### src/rtl/io_arb_pkg.sv
// Shared definitions for the IO arbiter: the FSM state encoding and the
// default IO window bounds.
package io_arb_pkg;

    typedef enum logic [1:0] {
        IDLE   = 2'd0,
        ACCESS = 2'd1,
        ACK    = 2'd2
    } state_t;

    localparam logic [31:0] DEF_ADDR_LO = 32'h0000_7F50;
    localparam logic [31:0] DEF_ADDR_HI = 32'h0000_7F63;

endpackage

### src/rtl/io_arb_pick.sv
// Grant selection between two masters.
// IO_ARBITER_RR_EN selects round-robin; otherwise fixed priority m0 > m1.
module io_arb_pick (
    input  logic [1:0] req,
    input  logic       last,
    output logic       grant
);

`ifdef IO_ARBITER_RR_EN
    // Contested: favour whoever did not win last time; otherwise the lone requester.
    always_comb begin
        if (req == 2'b11) grant = ~last;
        else              grant = ~req[0];
    end
`else
    logic unused_last;
    assign unused_last = last;
    assign grant       = ~req[0];
`endif

endmodule

### src/rtl/io_arbiter.sv
// Two-master arbiter in front of a single IO device window.
// Arbitration policy selected by IO_ARBITER_RR_EN (see io_arb_pick).
module io_arbiter
    import io_arb_pkg::*;
#(
    parameter logic [31:0] ADDR_LO = DEF_ADDR_LO,
    parameter logic [31:0] ADDR_HI = DEF_ADDR_HI
) (
    input  logic        clk,
    input  logic        reset,
    input  logic        m0_req,
    input  logic        m0_we,
    input  logic [31:0] m0_addr,
    input  logic [31:0] m0_wdata,
    input  logic [3:0]  m0_byteen,
    output logic        m0_ack,
    output logic [31:0] m0_rdata,
    output logic        m0_err,
    input  logic        m1_req,
    input  logic        m1_we,
    input  logic [31:0] m1_addr,
    input  logic [31:0] m1_wdata,
    input  logic [3:0]  m1_byteen,
    output logic        m1_ack,
    output logic [31:0] m1_rdata,
    output logic        m1_err,
    output logic [31:0] s_addr,
    output logic [31:0] s_wdata,
    output logic [3:0]  s_byteen,
    input  logic [31:0] s_rdata
);

    state_t            state;
    logic              lat_we;
    logic [31:0]       lat_addr;
    logic [31:0]       lat_wdata;
    logic [3:0]        lat_byteen;
    logic              lat_idx;
    logic              last;
    logic [1:0]        ack;
    logic [1:0]        err;
    logic [1:0][31:0]  rdata;
    logic              grant;
    logic              in_win;

    io_arb_pick u_pick (
        .req   ({m1_req, m0_req}),
        .last  (last),
        .grant (grant)
    );

    assign in_win = (lat_addr >= ADDR_LO) && (lat_addr <= ADDR_HI);

    // Strobe is a decode of the registered state, so it lasts exactly the ACCESS cycle.
    assign s_addr   = lat_addr;
    assign s_wdata  = lat_wdata;
    assign s_byteen = (state == ACCESS && lat_we && in_win) ? lat_byteen : 4'b0000;

    assign m0_ack   = ack[0];
    assign m1_ack   = ack[1];
    assign m0_err   = err[0];
    assign m1_err   = err[1];
    assign m0_rdata = rdata[0];
    assign m1_rdata = rdata[1];

    always_ff @(posedge clk) begin
        if (reset) begin
            state      <= IDLE;
            lat_we     <= 1'b0;
            lat_addr   <= 32'd0;
            lat_wdata  <= 32'd0;
            lat_byteen <= 4'd0;
            lat_idx    <= 1'b0;
            last       <= 1'b1;
            ack        <= 2'b00;
            err        <= 2'b00;
            rdata      <= '0;
        end else begin
            ack <= 2'b00;
            case (state)
                IDLE: begin
                    if (m0_req || m1_req) begin
                        lat_we     <= grant ? m1_we     : m0_we;
                        lat_addr   <= grant ? m1_addr   : m0_addr;
                        lat_wdata  <= grant ? m1_wdata  : m0_wdata;
                        lat_byteen <= grant ? m1_byteen : m0_byteen;
                        lat_idx    <= grant;
`ifdef IO_ARBITER_RR_EN
                        last       <= grant;
`endif
                        state      <= ACCESS;
                    end
                end
                ACCESS: begin
                    rdata[lat_idx] <= (lat_we || !in_win) ? 32'd0 : s_rdata;
                    err[lat_idx]   <= !in_win;
                    ack[lat_idx]   <= 1'b1;
                    state          <= ACK;
                end
                ACK:     state <= IDLE;
                default: state <= IDLE;
            endcase
        end
    end

endmodule
### config.mk
export PLATFORM = ihp-sg13g2
export DESIGN_NAME = io_arbiter
export DESIGN_NICKNAME = d
export VERILOG_FILES = /design/src/rtl/io_arb_pkg.sv /design/src/rtl/io_arb_pick.sv /design/src/rtl/io_arbiter.sv
export SDC_FILE = /design/constraint.sdc
export NUM_CORES = 1
export LEC_CHECK = 0
export ABC_CLOCK_PERIOD_IN_PS = 2000
export BUFFER_PORTS_ARGS = -buffer_cell sg13g2_buf_4
export CAP_MARGIN = 20
export CORE_AREA = 25 25 224 227
export DETAILED_ROUTE_END_ITERATION = 12
export DIE_AREA = 0 0 249 252
export GPL_TIMING_DRIVEN = 0
export SLEW_MARGIN = 20
export SYNTH_ARGS = -nofsm -noshare
export SYNTH_HDL_FRONTEND = slang
export SYNTH_SLANG_ARGS = --single-unit
### constraint.sdc
create_clock -name clk -period 2 [get_ports clk]
set_clock_uncertainty 0.2 [all_clocks]
set_input_delay 0.4 -clock clk [delete_from_list [all_inputs] [get_ports clk]]
set_output_delay 0.4 -clock clk [all_outputs]
set_load 0.005 [all_outputs]
==> results of run 1 <==
[layer usage]
| metal | vias to the layer above | part of all wire, % |
|---|---|---|
| Metal4 | 0 | 1.5 |
| Metal1 | 3851 | - |
| Metal3 | 103 | 50 |
| Metal2 | 3367 | 49 |
| Metal5 | - | 0 |
[cells in the mapped netlist]
master	instances	area share (%)
nor3_1	70	4.6
buf_16	6	2.0
tiehi	1	0.053
nor2_1	146	7.7
dfrbpq_1	140	50
buf_2	29	1.9
a22oi_1	1	0.079
and3_1	1	0.093
buf_4	2	0.21
buf_8	5	0.86
nand3b_1	1	0.093
nor4_1	6	0.48
nand3_1	2	0.13
buf_1	41	2.2
mux2_1	70	9.3
nor4_2	32	5.1
nor2b_1	3	0.20
or2_1	2	0.13
nand4_1	33	2.6
or4_1	3	0.32
nand2b_2	1	0.11
nand2_1	1	0.053
nor3_2	1	0.12
o21ai_1	34	2.3
nand2b_1	34	2.3
or3_1	2	0.19
inv_1	7	0.28
a21oi_1	98	6.5
[worst max-delay path, stage by stage, from the launching register on]
cell and delay, ns:
dfrbpq_1 0.19, or4_1 0.24, buf_8 0.11, or3_2 0.24, nor4_2 0.17, buf_4 0.15
[flip-flops by register name (all words and copies together), names as in the netlist]
signal	count
ack	2
err	2
lat_byteen	4
lat_idx	1
lat_we	1
m0_rdata	32
m1_rdata	32
s_addr	32
s_wdata	32
state	2
[power by group]
group | internal, mW | switching (mW)
Sequential | 4.10 | 0.104
Combinational | 0.782 | 0.664
Clock | 2.39 | 1.05
Total | 7.27 | 1.82
[cell families after synthesis]
group           share of synthesized area (%)
compound gates                           8.83
buf+inv                                  7.44
other cells                            0.0530
simple gates                             24.3
flops                                    50.1
mux                                      9.28
[stage by stage]
step | setup WS, ns | util [%] | instances | area [µm²] | hold slack [ns]
floorplan | 0.488 | - | 911 | 14700 | 0.0495
global route | -0.177 | 54.0 | 1359 | 21400 | 0.0717
detailed placement | 0.164 | 49.5 | 1288 | 19700 | 0.0649
CTS | -0.0995 | 53.8 | 1355 | 21400 | 0.0618
global placement | 0.206 | 48.2 | 1218 | 19100 | 0.0614
finish | -0.0734 | 54.0 | 1359 | 21400 | 0.0726
[worst max-delay path by stage]
stage / from / to / slack (ns) / cells past startpoint
2_1_floorplan: s_addr[31]$_SDFFE_PP0P_ / s_byteen[0] / 0.49 / 5
3_3_place_gp: s_addr[31]$_SDFFE_PP0P_ / s_byteen[2] / 0.21 / 6
3_5_place_dp: s_addr[12]$_SDFFE_PP0P_ / s_byteen[3] / 0.16 / 6
4_1_cts: s_addr[10]$_SDFFE_PP0P_ / s_byteen[3] / -0.1 / 7
5_1_grt: s_addr[12]$_SDFFE_PP0P_ / s_byteen[1] / -0.18 / 7
6_report: s_addr[26]$_SDFFE_PP0P_ / s_byteen[1] / -0.07 / 5
[area by class of cell]
| cell class | count | area (µm²) |
|---|---|---|
| buffer | 82 | 1020 |
| clock inverter | 12 | 65.3 |
| fill | 2212 | 18300 |
| timing repair buffer | 388 | 5070 |
| sequential | 140 | 6870 |
| tie | 140 | 1020 |
| multi-input combinational | 541 | 5850 |
| inverter | 7 | 38.1 |
| clock buffer | 49 | 1500 |
[what timing repair did]
item	in CTS	in global routing
pin swaps	10	6
resized for setup	13	9
setup endpoints to repair	4	38
setup buffers	7	4
==> impl_metrics.tcl, run 1 <==
set metrics [dict create \
    cts_sinks 140 \
    synth.distinct_cells 28 \
    layout-drive-gt1-share_pct 33.0 \
    top_usage_layer "Metal2" \
    worstPathRequired_ns 1.40 \
    hp-start "lat_idx$_SDFFE_PP0P_" \
    holdPathEnd "ack[0]$_SDFF_PP0_" \
    reg2reg_slack_ns 0.18 \
    cts_tree "built" \
    path_clk_slew_ns 0.03 \
    ant_nets 0 \
    wl_metal3_um 21300 \
    slew_headroom_pct 88.1 \
    r2r_cells 9 \
    worst_setup_path_end_kind "primary output" \
    max_freq_mhz 482 \
    clock_latency_ns 0.37 \
    portBuffers 307 \
    cts_buffer_depth 3 \
    fin_crit_ns 2.07 \
    setup_tns_ns -0.221 \
    wirelength_um 43000 \
    failed_checks "max-fanout violations, negative setup slack" \
    cts.htree.levels 5 \
    postSynthAreaPerCell_um2 17.7 \
    fin_crit_sh_pct 104 \
    setup_violations 4 \
    timing.final.max_slew_violations 0 \
    io_pins 310 \
    wl_metal2_um 21000 \
    fanout_violations 1 \
    tap-cell-count 0 \
    grtUsagemetal4_pct 0 \
    use_metal3_pct 15.8 \
    holdPathStages 1 \
    core.rowCount 53 \
    critPathLaunchType "flip-flop" \
    nets 1523 \
    final_cell_mix "buf_4, nor2_1, tiehi" \
    core-area_um2 39700 \
    worstPathArrival_ns 1.47 \
    cts_buffers 49 \
    critPathKind "reg -> out" \
    worstPathMaxFanout 6 \
    metal4_length_um 627 \
    ys_seq_area_share_pct 50.1 \
    grt_antenna_before_repair 0 \
    cap_viol_max_count 0 \
    cellPowerDensity_nw_per_um2 424 \
    grt_pass1_wl_um 62000 \
    drc 0 \
    viasPerCell 5.39 \
    yosys_warnings 1 \
    grtUsagemetal2_pct 20.3 \
    root_buffer "buf_8" \
    peakVddDrop_v 0.00845 \
    area_growth_pct 56.6 \
    hold_path.class "reg -> reg" \
    first_pass_iters 4 \
    start_util_pct 34.5 \
    status "finished with violations" \
    grtUsageTotal_pct 8.93 \
    r2r-start "s_addr[12]$_SDFFE_PP0P_" \
    hold_viol_final 0 \
    final_common_cell "buf_4" \
    hpwl_um 35700 \
    grt_overflow 0 \
    setup_ws_ns -0.0734 \
    grt_pass1_vias 8002 \
    power.leakage_nw 1320 \
    gp_congestion 0.615 \
    syn_area_um2 13700 \
    synth_seq_cells 140 \
    rsz0062_at_grt "yes" \
    n_antenna_cell 0 \
    power_mw 9.09 \
    grt_max_degree 17 \
    die_area_um2 62700 \
    die_width_um 249 \
    postCtsHoldBufs 0 \
    r2r-end "m0_rdata[18]$_SDFFE_PP0P_" \
    wire_per_inst_um 31.6 \
    worst_slew_pin_slew_ns 0.297 \
    drt_iter0_markers 351 \
    synthCells 772 \
    fp.dieH_um 252 \
    vias 7321 \
]
(Power assumes the default switching activity.)
==> inputs of run 2 (changes only) <==
--- a/config.mk
+++ b/config.mk
@@ -5,7 +5,7 @@
 export SDC_FILE = /design/constraint.sdc
 export NUM_CORES = 1
 export LEC_CHECK = 0
-export ABC_CLOCK_PERIOD_IN_PS = 2000
+export ABC_CLOCK_PERIOD_IN_PS = 2400
 export BUFFER_PORTS_ARGS = -buffer_cell sg13g2_buf_4
 export CAP_MARGIN = 20
 export CORE_AREA = 25 25 224 227
==> constraint.sdc (replaced) <==
create_clock -name clk -period 2.4 [get_ports clk]
set_clock_uncertainty 0.2 [all_clocks]
set_input_delay 0.48 -clock clk [delete_from_list [all_inputs] [get_ports clk]]
set_output_delay 0.48 -clock clk [all_outputs]
set_load 0.005 [all_outputs]
==> impl_metrics.tcl, run 2 (synthesis gave the netlist of run 1 again) <==
set metrics [dict create \
    die_area_um2 62700 \
    grt_antenna_before_repair 0 \
    cts.htree.levels 5 \
    path_cells "or4_1 -> buf_8 -> or3_1 -> buf_1 -> nor4_1 -> buf_4" \
    path_buf_inv 3 \
    grt_pass1_wl_um 61600 \
    layout-drive-gt1-share_pct 32.2 \
    grtUsageTotal_pct 8.88 \
    ant_nets 0 \
    failed_checks "max-fanout violations" \
    hpwl_um 35700 \
    slew_headroom_pct 88.2 \
    portBuffers 307 \
    cts_buffers 49 \
    io_pins 310 \
    worst_setup_path_end_kind "primary output" \
    vias 7360 \
    clock_latency_ns 0.37 \
    fillers 2215 \
    hold_viol_final 0 \
    wire_per_inst_um 31.6 \
    max_freq_mhz 448 \
    tap-cell-count 0 \
    hold_path.class "reg -> reg" \
    worst_slew_pin_slew_ns 0.295 \
    first_pass_iters 5 \
    gp_congestion 0.615 \
    critPathLaunchType "flip-flop" \
    die_width_um 249 \
    cap_viol_max_count 0 \
    rsz0062_at_grt "no" \
    drc 0 \
    path_clk_slew_ns 0.03 \
    fp.dieH_um 252 \
    final_cell_mix "buf_4, nor2_1, dfrbpq_1, tiehi, buf_1" \
    metal4_length_um 749 \
    crit_family "simple AND/OR/NAND/NOR gates" \
    wirelength_um 42700 \
    worstPathMaxFanout 6 \
    fanout_violations 1 \
    worstPathRequired_ns 1.72 \
    core.rowCount 53 \
    grt_pass1_vias 7949 \
    n_antenna_cell 0 \
    top_layer_used "Metal5" \
    core-area_um2 39700 \
    worstPathArrival_ns 1.55 \
    power.leakage_nw 1330 \
    timing.final.max_slew_violations 0 \
    final_common_cell "buf_4" \
    area_growth_pct 55.5 \
    instances_no_fill 1351 \
    root_buffer "buf_8" \
    nets 1515 \
    grt_max_degree 17 \
    critPathKind "reg -> out" \
    peakVddDrop_v 0.00701 \
    critPathMaxStageDelay_ns 0.24 \
    cts_sinks 140 \
    viasPerCell 5.45 \
    drt_iter0_markers 348 \
    placed_cell_area_um2 19700 \
    status "finished with violations" \
    start_util_pct 34.5 \
    cts_tree "built" \
    crit_slowest_cell "or4_1" \
    place_ws_ns 0.484 \
    cts_buffer_depth 3 \
    wl_metal3_um 21400 \
    wl_metal2_um 20600 \
    grt_overflow 0 \
    setup_ws_ns 0.169 \
    setup_tns_ns 0 \
    fin_crit_ns 2.23 \
    cellPowerDensity_nw_per_um2 355 \
    setup_violations 0 \
    place_inst 1288 \
    fin_crit_sh_pct 93.0 \
    stdcell_area_um2 21300 \
]
## run 2: cell count changes in the layout (fill, tap and decap cells not counted), moves of 3 or more
cell	previous run	this run
buf_1	116	111
dfrbpq_2	6	0
dfrbpq_1	134	140
buf_8	42	39
nor4_1	2	5
nor4_2	36	33
## run 2: area by class of cell
cell class                      instances  area [µm²]  area share [%]
Tie cell                              140        1020            4.78
Clock inverter                         12        65.3           0.307
Timing Repair Buffer                  379        4990            23.5
Multi-Input combinational cell        541        5810            27.3
Buffer                                 83         989            4.65
Sequential cell                       140        6860            32.2
Clock buffer                           49        1500            7.07
Inverter                                7        38.1           0.179
## run 2: worst register-to-register path, stage delays in order, from the launching register on
cell      delay (ns)
dfrbpq_1        0.20
or4_1           0.24
buf_8           0.11
buf_16          0.08
buf_1           0.19
nor4_2          0.18
nand4_1         0.25
a21oi_1         0.12
## run 2: through the flow
step	hold WS (ns)	utilization (%)	power, mW
6_report	0.0691	53.6	7.55
5_1_grt	0.0717	53.6	7.82
4_1_cts	0.0618	53.4	7.59
3_5_place_dp	0.0649	49.5	4.71
3_3_place_gp	0.0614	48.2	4.65
2_1_floorplan	0.0495	-	4.09
## run 2: metal layers
metal / vias up / GRT usage, %
Metal1: 3830 / -
Metal2: 3402 / 20.1
Metal3: 126 / 15.8
Metal4: 2 / 0
Metal5: - / 0
## run 2: path summary, 6_finish.rpt
path	startpoint	end	slack [ns]	depth (start not counted)
max	s_addr[31]$_SDFFE_PP0P_	s_byteen[2]	0.17	6
min	lat_idx$_SDFFE_PP0P_	ack[0]$_SDFF_PP0_	0.07	1
max reg2reg	s_addr[31]$_SDFFE_PP0P_	m1_rdata[12]$_SDFFE_PP0P_	0.71	7
min reg2reg	lat_idx$_SDFFE_PP0P_	ack[0]$_SDFF_PP0_	0.07	1
## run 2: timing repair
| action | CTS | global route |
|---|---|---|
| setup buffers | 0 | 2 |
| resized for setup | 0 | 2 |
| hold buffers | 0 | 0 |
| setup endpoints to repair | 0 | 4 |
## run 2: where the power goes
| part | internal (mW) | switching (mW) |
|---|---|---|
| Sequential | 3.41 | 0.0863 |
| Clock | 1.99 | 0.873 |
| Combinational | 0.641 | 0.548 |
==> inputs of run 3 (changes only) <==
--- a/config.mk
+++ b/config.mk
@@ -8,10 +8,13 @@
 export ABC_CLOCK_PERIOD_IN_PS = 2400
 export BUFFER_PORTS_ARGS = -buffer_cell sg13g2_buf_4
 export CAP_MARGIN = 20
+export CELL_PAD_IN_SITES_DETAIL_PLACEMENT = 0
+export CELL_PAD_IN_SITES_GLOBAL_PLACEMENT = 2
 export CORE_AREA = 25 25 224 227
 export DETAILED_ROUTE_END_ITERATION = 12
 export DIE_AREA = 0 0 249 252
 export GPL_TIMING_DRIVEN = 0
+export PLACE_DENSITY_LB_ADDON = 0.1
 export SLEW_MARGIN = 20
 export SYNTH_ARGS = -nofsm -noshare
 export SYNTH_HDL_FRONTEND = slang
==> impl_metrics.tcl, run 3 (synthesis gave the netlist of run 1 again) <==
set metrics [dict create \
    place_ws_ns 0.381 \
    place_inst 1288 \
    status "finished with violations" \
    hpwl_um 35900 \
    multi_input_area_um2 5830 \
    metal4_length_um 967 \
    setup_ws_ns 0.127 \
    holdPathStages 1 \
    drc 0 \
    grt_overflow 0 \
    die_width_um 249 \
    grt_pass1_vias 8025 \
    hold_path.class "reg -> reg" \
    setup_tns_ns 0 \
    critPathLaunchType "flip-flop" \
    r2r-end "m1_rdata[18]$_SDFFE_PP0P_" \
    cts_sinks 140 \
    endpoint "s_byteen[1]" \
    vias 7208 \
    cap_viol_max_count 0 \
    grt_max_degree 17 \
    final_cell_mix "buf_4, nor2_1, tiehi" \
    peakVddDrop_v 0.00735 \
    ant_nets 0 \
    viasPerCell 5.33 \
    cts_buffer_depth 3 \
    timing.final.max_slew_violations 0 \
    cellPowerDensity_nw_per_um2 354 \
    wire_per_inst_um 32.1 \
    wirelength_um 43400 \
    worst_slew_pin_slew_ns 0.313 \
    hold_viol_final 0 \
    failed_checks "max-fanout violations" \
    max_freq_mhz 440 \
    core-area_um2 39700 \
    n_antenna_cell 0 \
    startpoint "s_addr[12]$_SDFFE_PP0P_" \
    fp.dieH_um 252 \
    portBuffers 307 \
    path_clk_slew_ns 0.03 \
    slew_headroom_pct 87.5 \
    start_util_pct 34.5 \
    critPathKind "reg -> out" \
    layout-drive-gt1-share_pct 32.4 \
    worstPathArrival_ns 1.59 \
    grt_antenna_before_repair 0 \
    r2r_cells 8 \
    r2r-start "s_addr[12]$_SDFFE_PP0P_" \
    fillers 2317 \
    setup_violations 0 \
    clock_latency_ns 0.37 \
    fanout_violations 1 \
    die_area_um2 62700 \
    regArea_um2 6860 \
    tap-cell-count 0 \
    core.rowCount 53 \
    worst_setup_path_end_kind "primary output" \
    postCtsHoldBufs 0 \
    fin_crit_ns 2.27 \
    first_pass_iters 5 \
    io_pins 310 \
    area_growth_pct 55.8 \
    worstPathRequired_ns 1.72 \
    cts.htree.levels 5 \
    drt_iter0_markers 378 \
    final_util_pct 53.7 \
    reg2reg_slack_ns 0.52 \
    grt_pass1_wl_um 62800 \
    cts_tree "built" \
    worstPathMaxFanout 3 \
    fin_crit_sh_pct 94.7 \
    cts_buffers 49 \
    nets 1517 \
    root_buffer "buf_8" \
    wl_metal3_um 20200 \
    gp_congestion 0.584 \
    wl_metal2_um 22200 \
    power.leakage_nw 1300 \
    grtUsageTotal_pct 9.07 \
    instances_no_fill 1353 \
    final_common_cell "buf_4" \
]
==> run 3: changes by cell type in the layout (fill, tap and decap cells not counted) <==
cell and change:
buf_1 +2, dfrbpq_1 -1, dfrbpq_2 +1, nor4_1 -2, nor4_2 +2
==> run 3: layer usage <==
metal   global-route usage, %  share of wire, %  vias to the layer above
Metal1                      -                 -                     3845
Metal2                   21.2                51                     3269
Metal3                   15.3                47                       94
Metal4                  0.264               2.2                        0
Metal5                      0                 0                        -
==> run 3: per-stage QoR <==
stage          power [mW]  hold slack, ns  cell area (µm²)
2_1_floorplan        4.09          0.0495            14700
3_3_place_gp         4.66          0.0601            19100
3_5_place_dp         4.72          0.0599            19700
4_1_cts              7.60          0.0679            21200
5_1_grt              7.84          0.0877            21300
6_report             7.55          0.0658            21300
==> run 3: worst min path at each step <==
stage                              start                 to
global placement    lat_idx$_SDFFE_PP0P_  ack[0]$_SDFF_PP0_
floorplan           lat_idx$_SDFFE_PP0P_  ack[0]$_SDFF_PP0_
global route        lat_idx$_SDFFE_PP0P_  ack[0]$_SDFF_PP0_
detailed placement  lat_idx$_SDFFE_PP0P_  ack[0]$_SDFF_PP0_
CTS                 lat_idx$_SDFFE_PP0P_  ack[0]$_SDFF_PP0_
finish              lat_idx$_SDFFE_PP0P_  ack[0]$_SDFF_PP0_
==> run 3: final cells by class <==
cell class | instances | area share [%]
sequential | 140 | 32.2
multi-input combinational | 541 | 27.4
timing repair buffer | 381 | 23.5
clock buffer | 49 | 7.06
tie | 140 | 4.77
buffer | 83 | 4.64
clock inverter | 12 | 0.306
inverter | 7 | 0.179
==> run 3: report_power, final <==
part           total [mW]  internal [mW]  switching (mW)
registers            3.50           3.41          0.0833
logic                1.18          0.640           0.544
clock network        2.87           1.99           0.880
total                7.55           6.04            1.51
==> run 3: what timing repair did <==
action	4_1_cts	5_1_grt
endpoints found under the setup margin	0	4
setup buffers	0	4
resized for setup	0	5
hold endpoints to repair	0	0
==> run 3: worst max-delay path, stage by stage (launching register included) <==
cell and delay (ns):
dfrbpq_1 0.20, nand4_1 0.17, nor4_2 0.25, buf_8 0.13, nand3_1 0.10, buf_4 0.12, nor4_2 0.12, buf_4 0.14
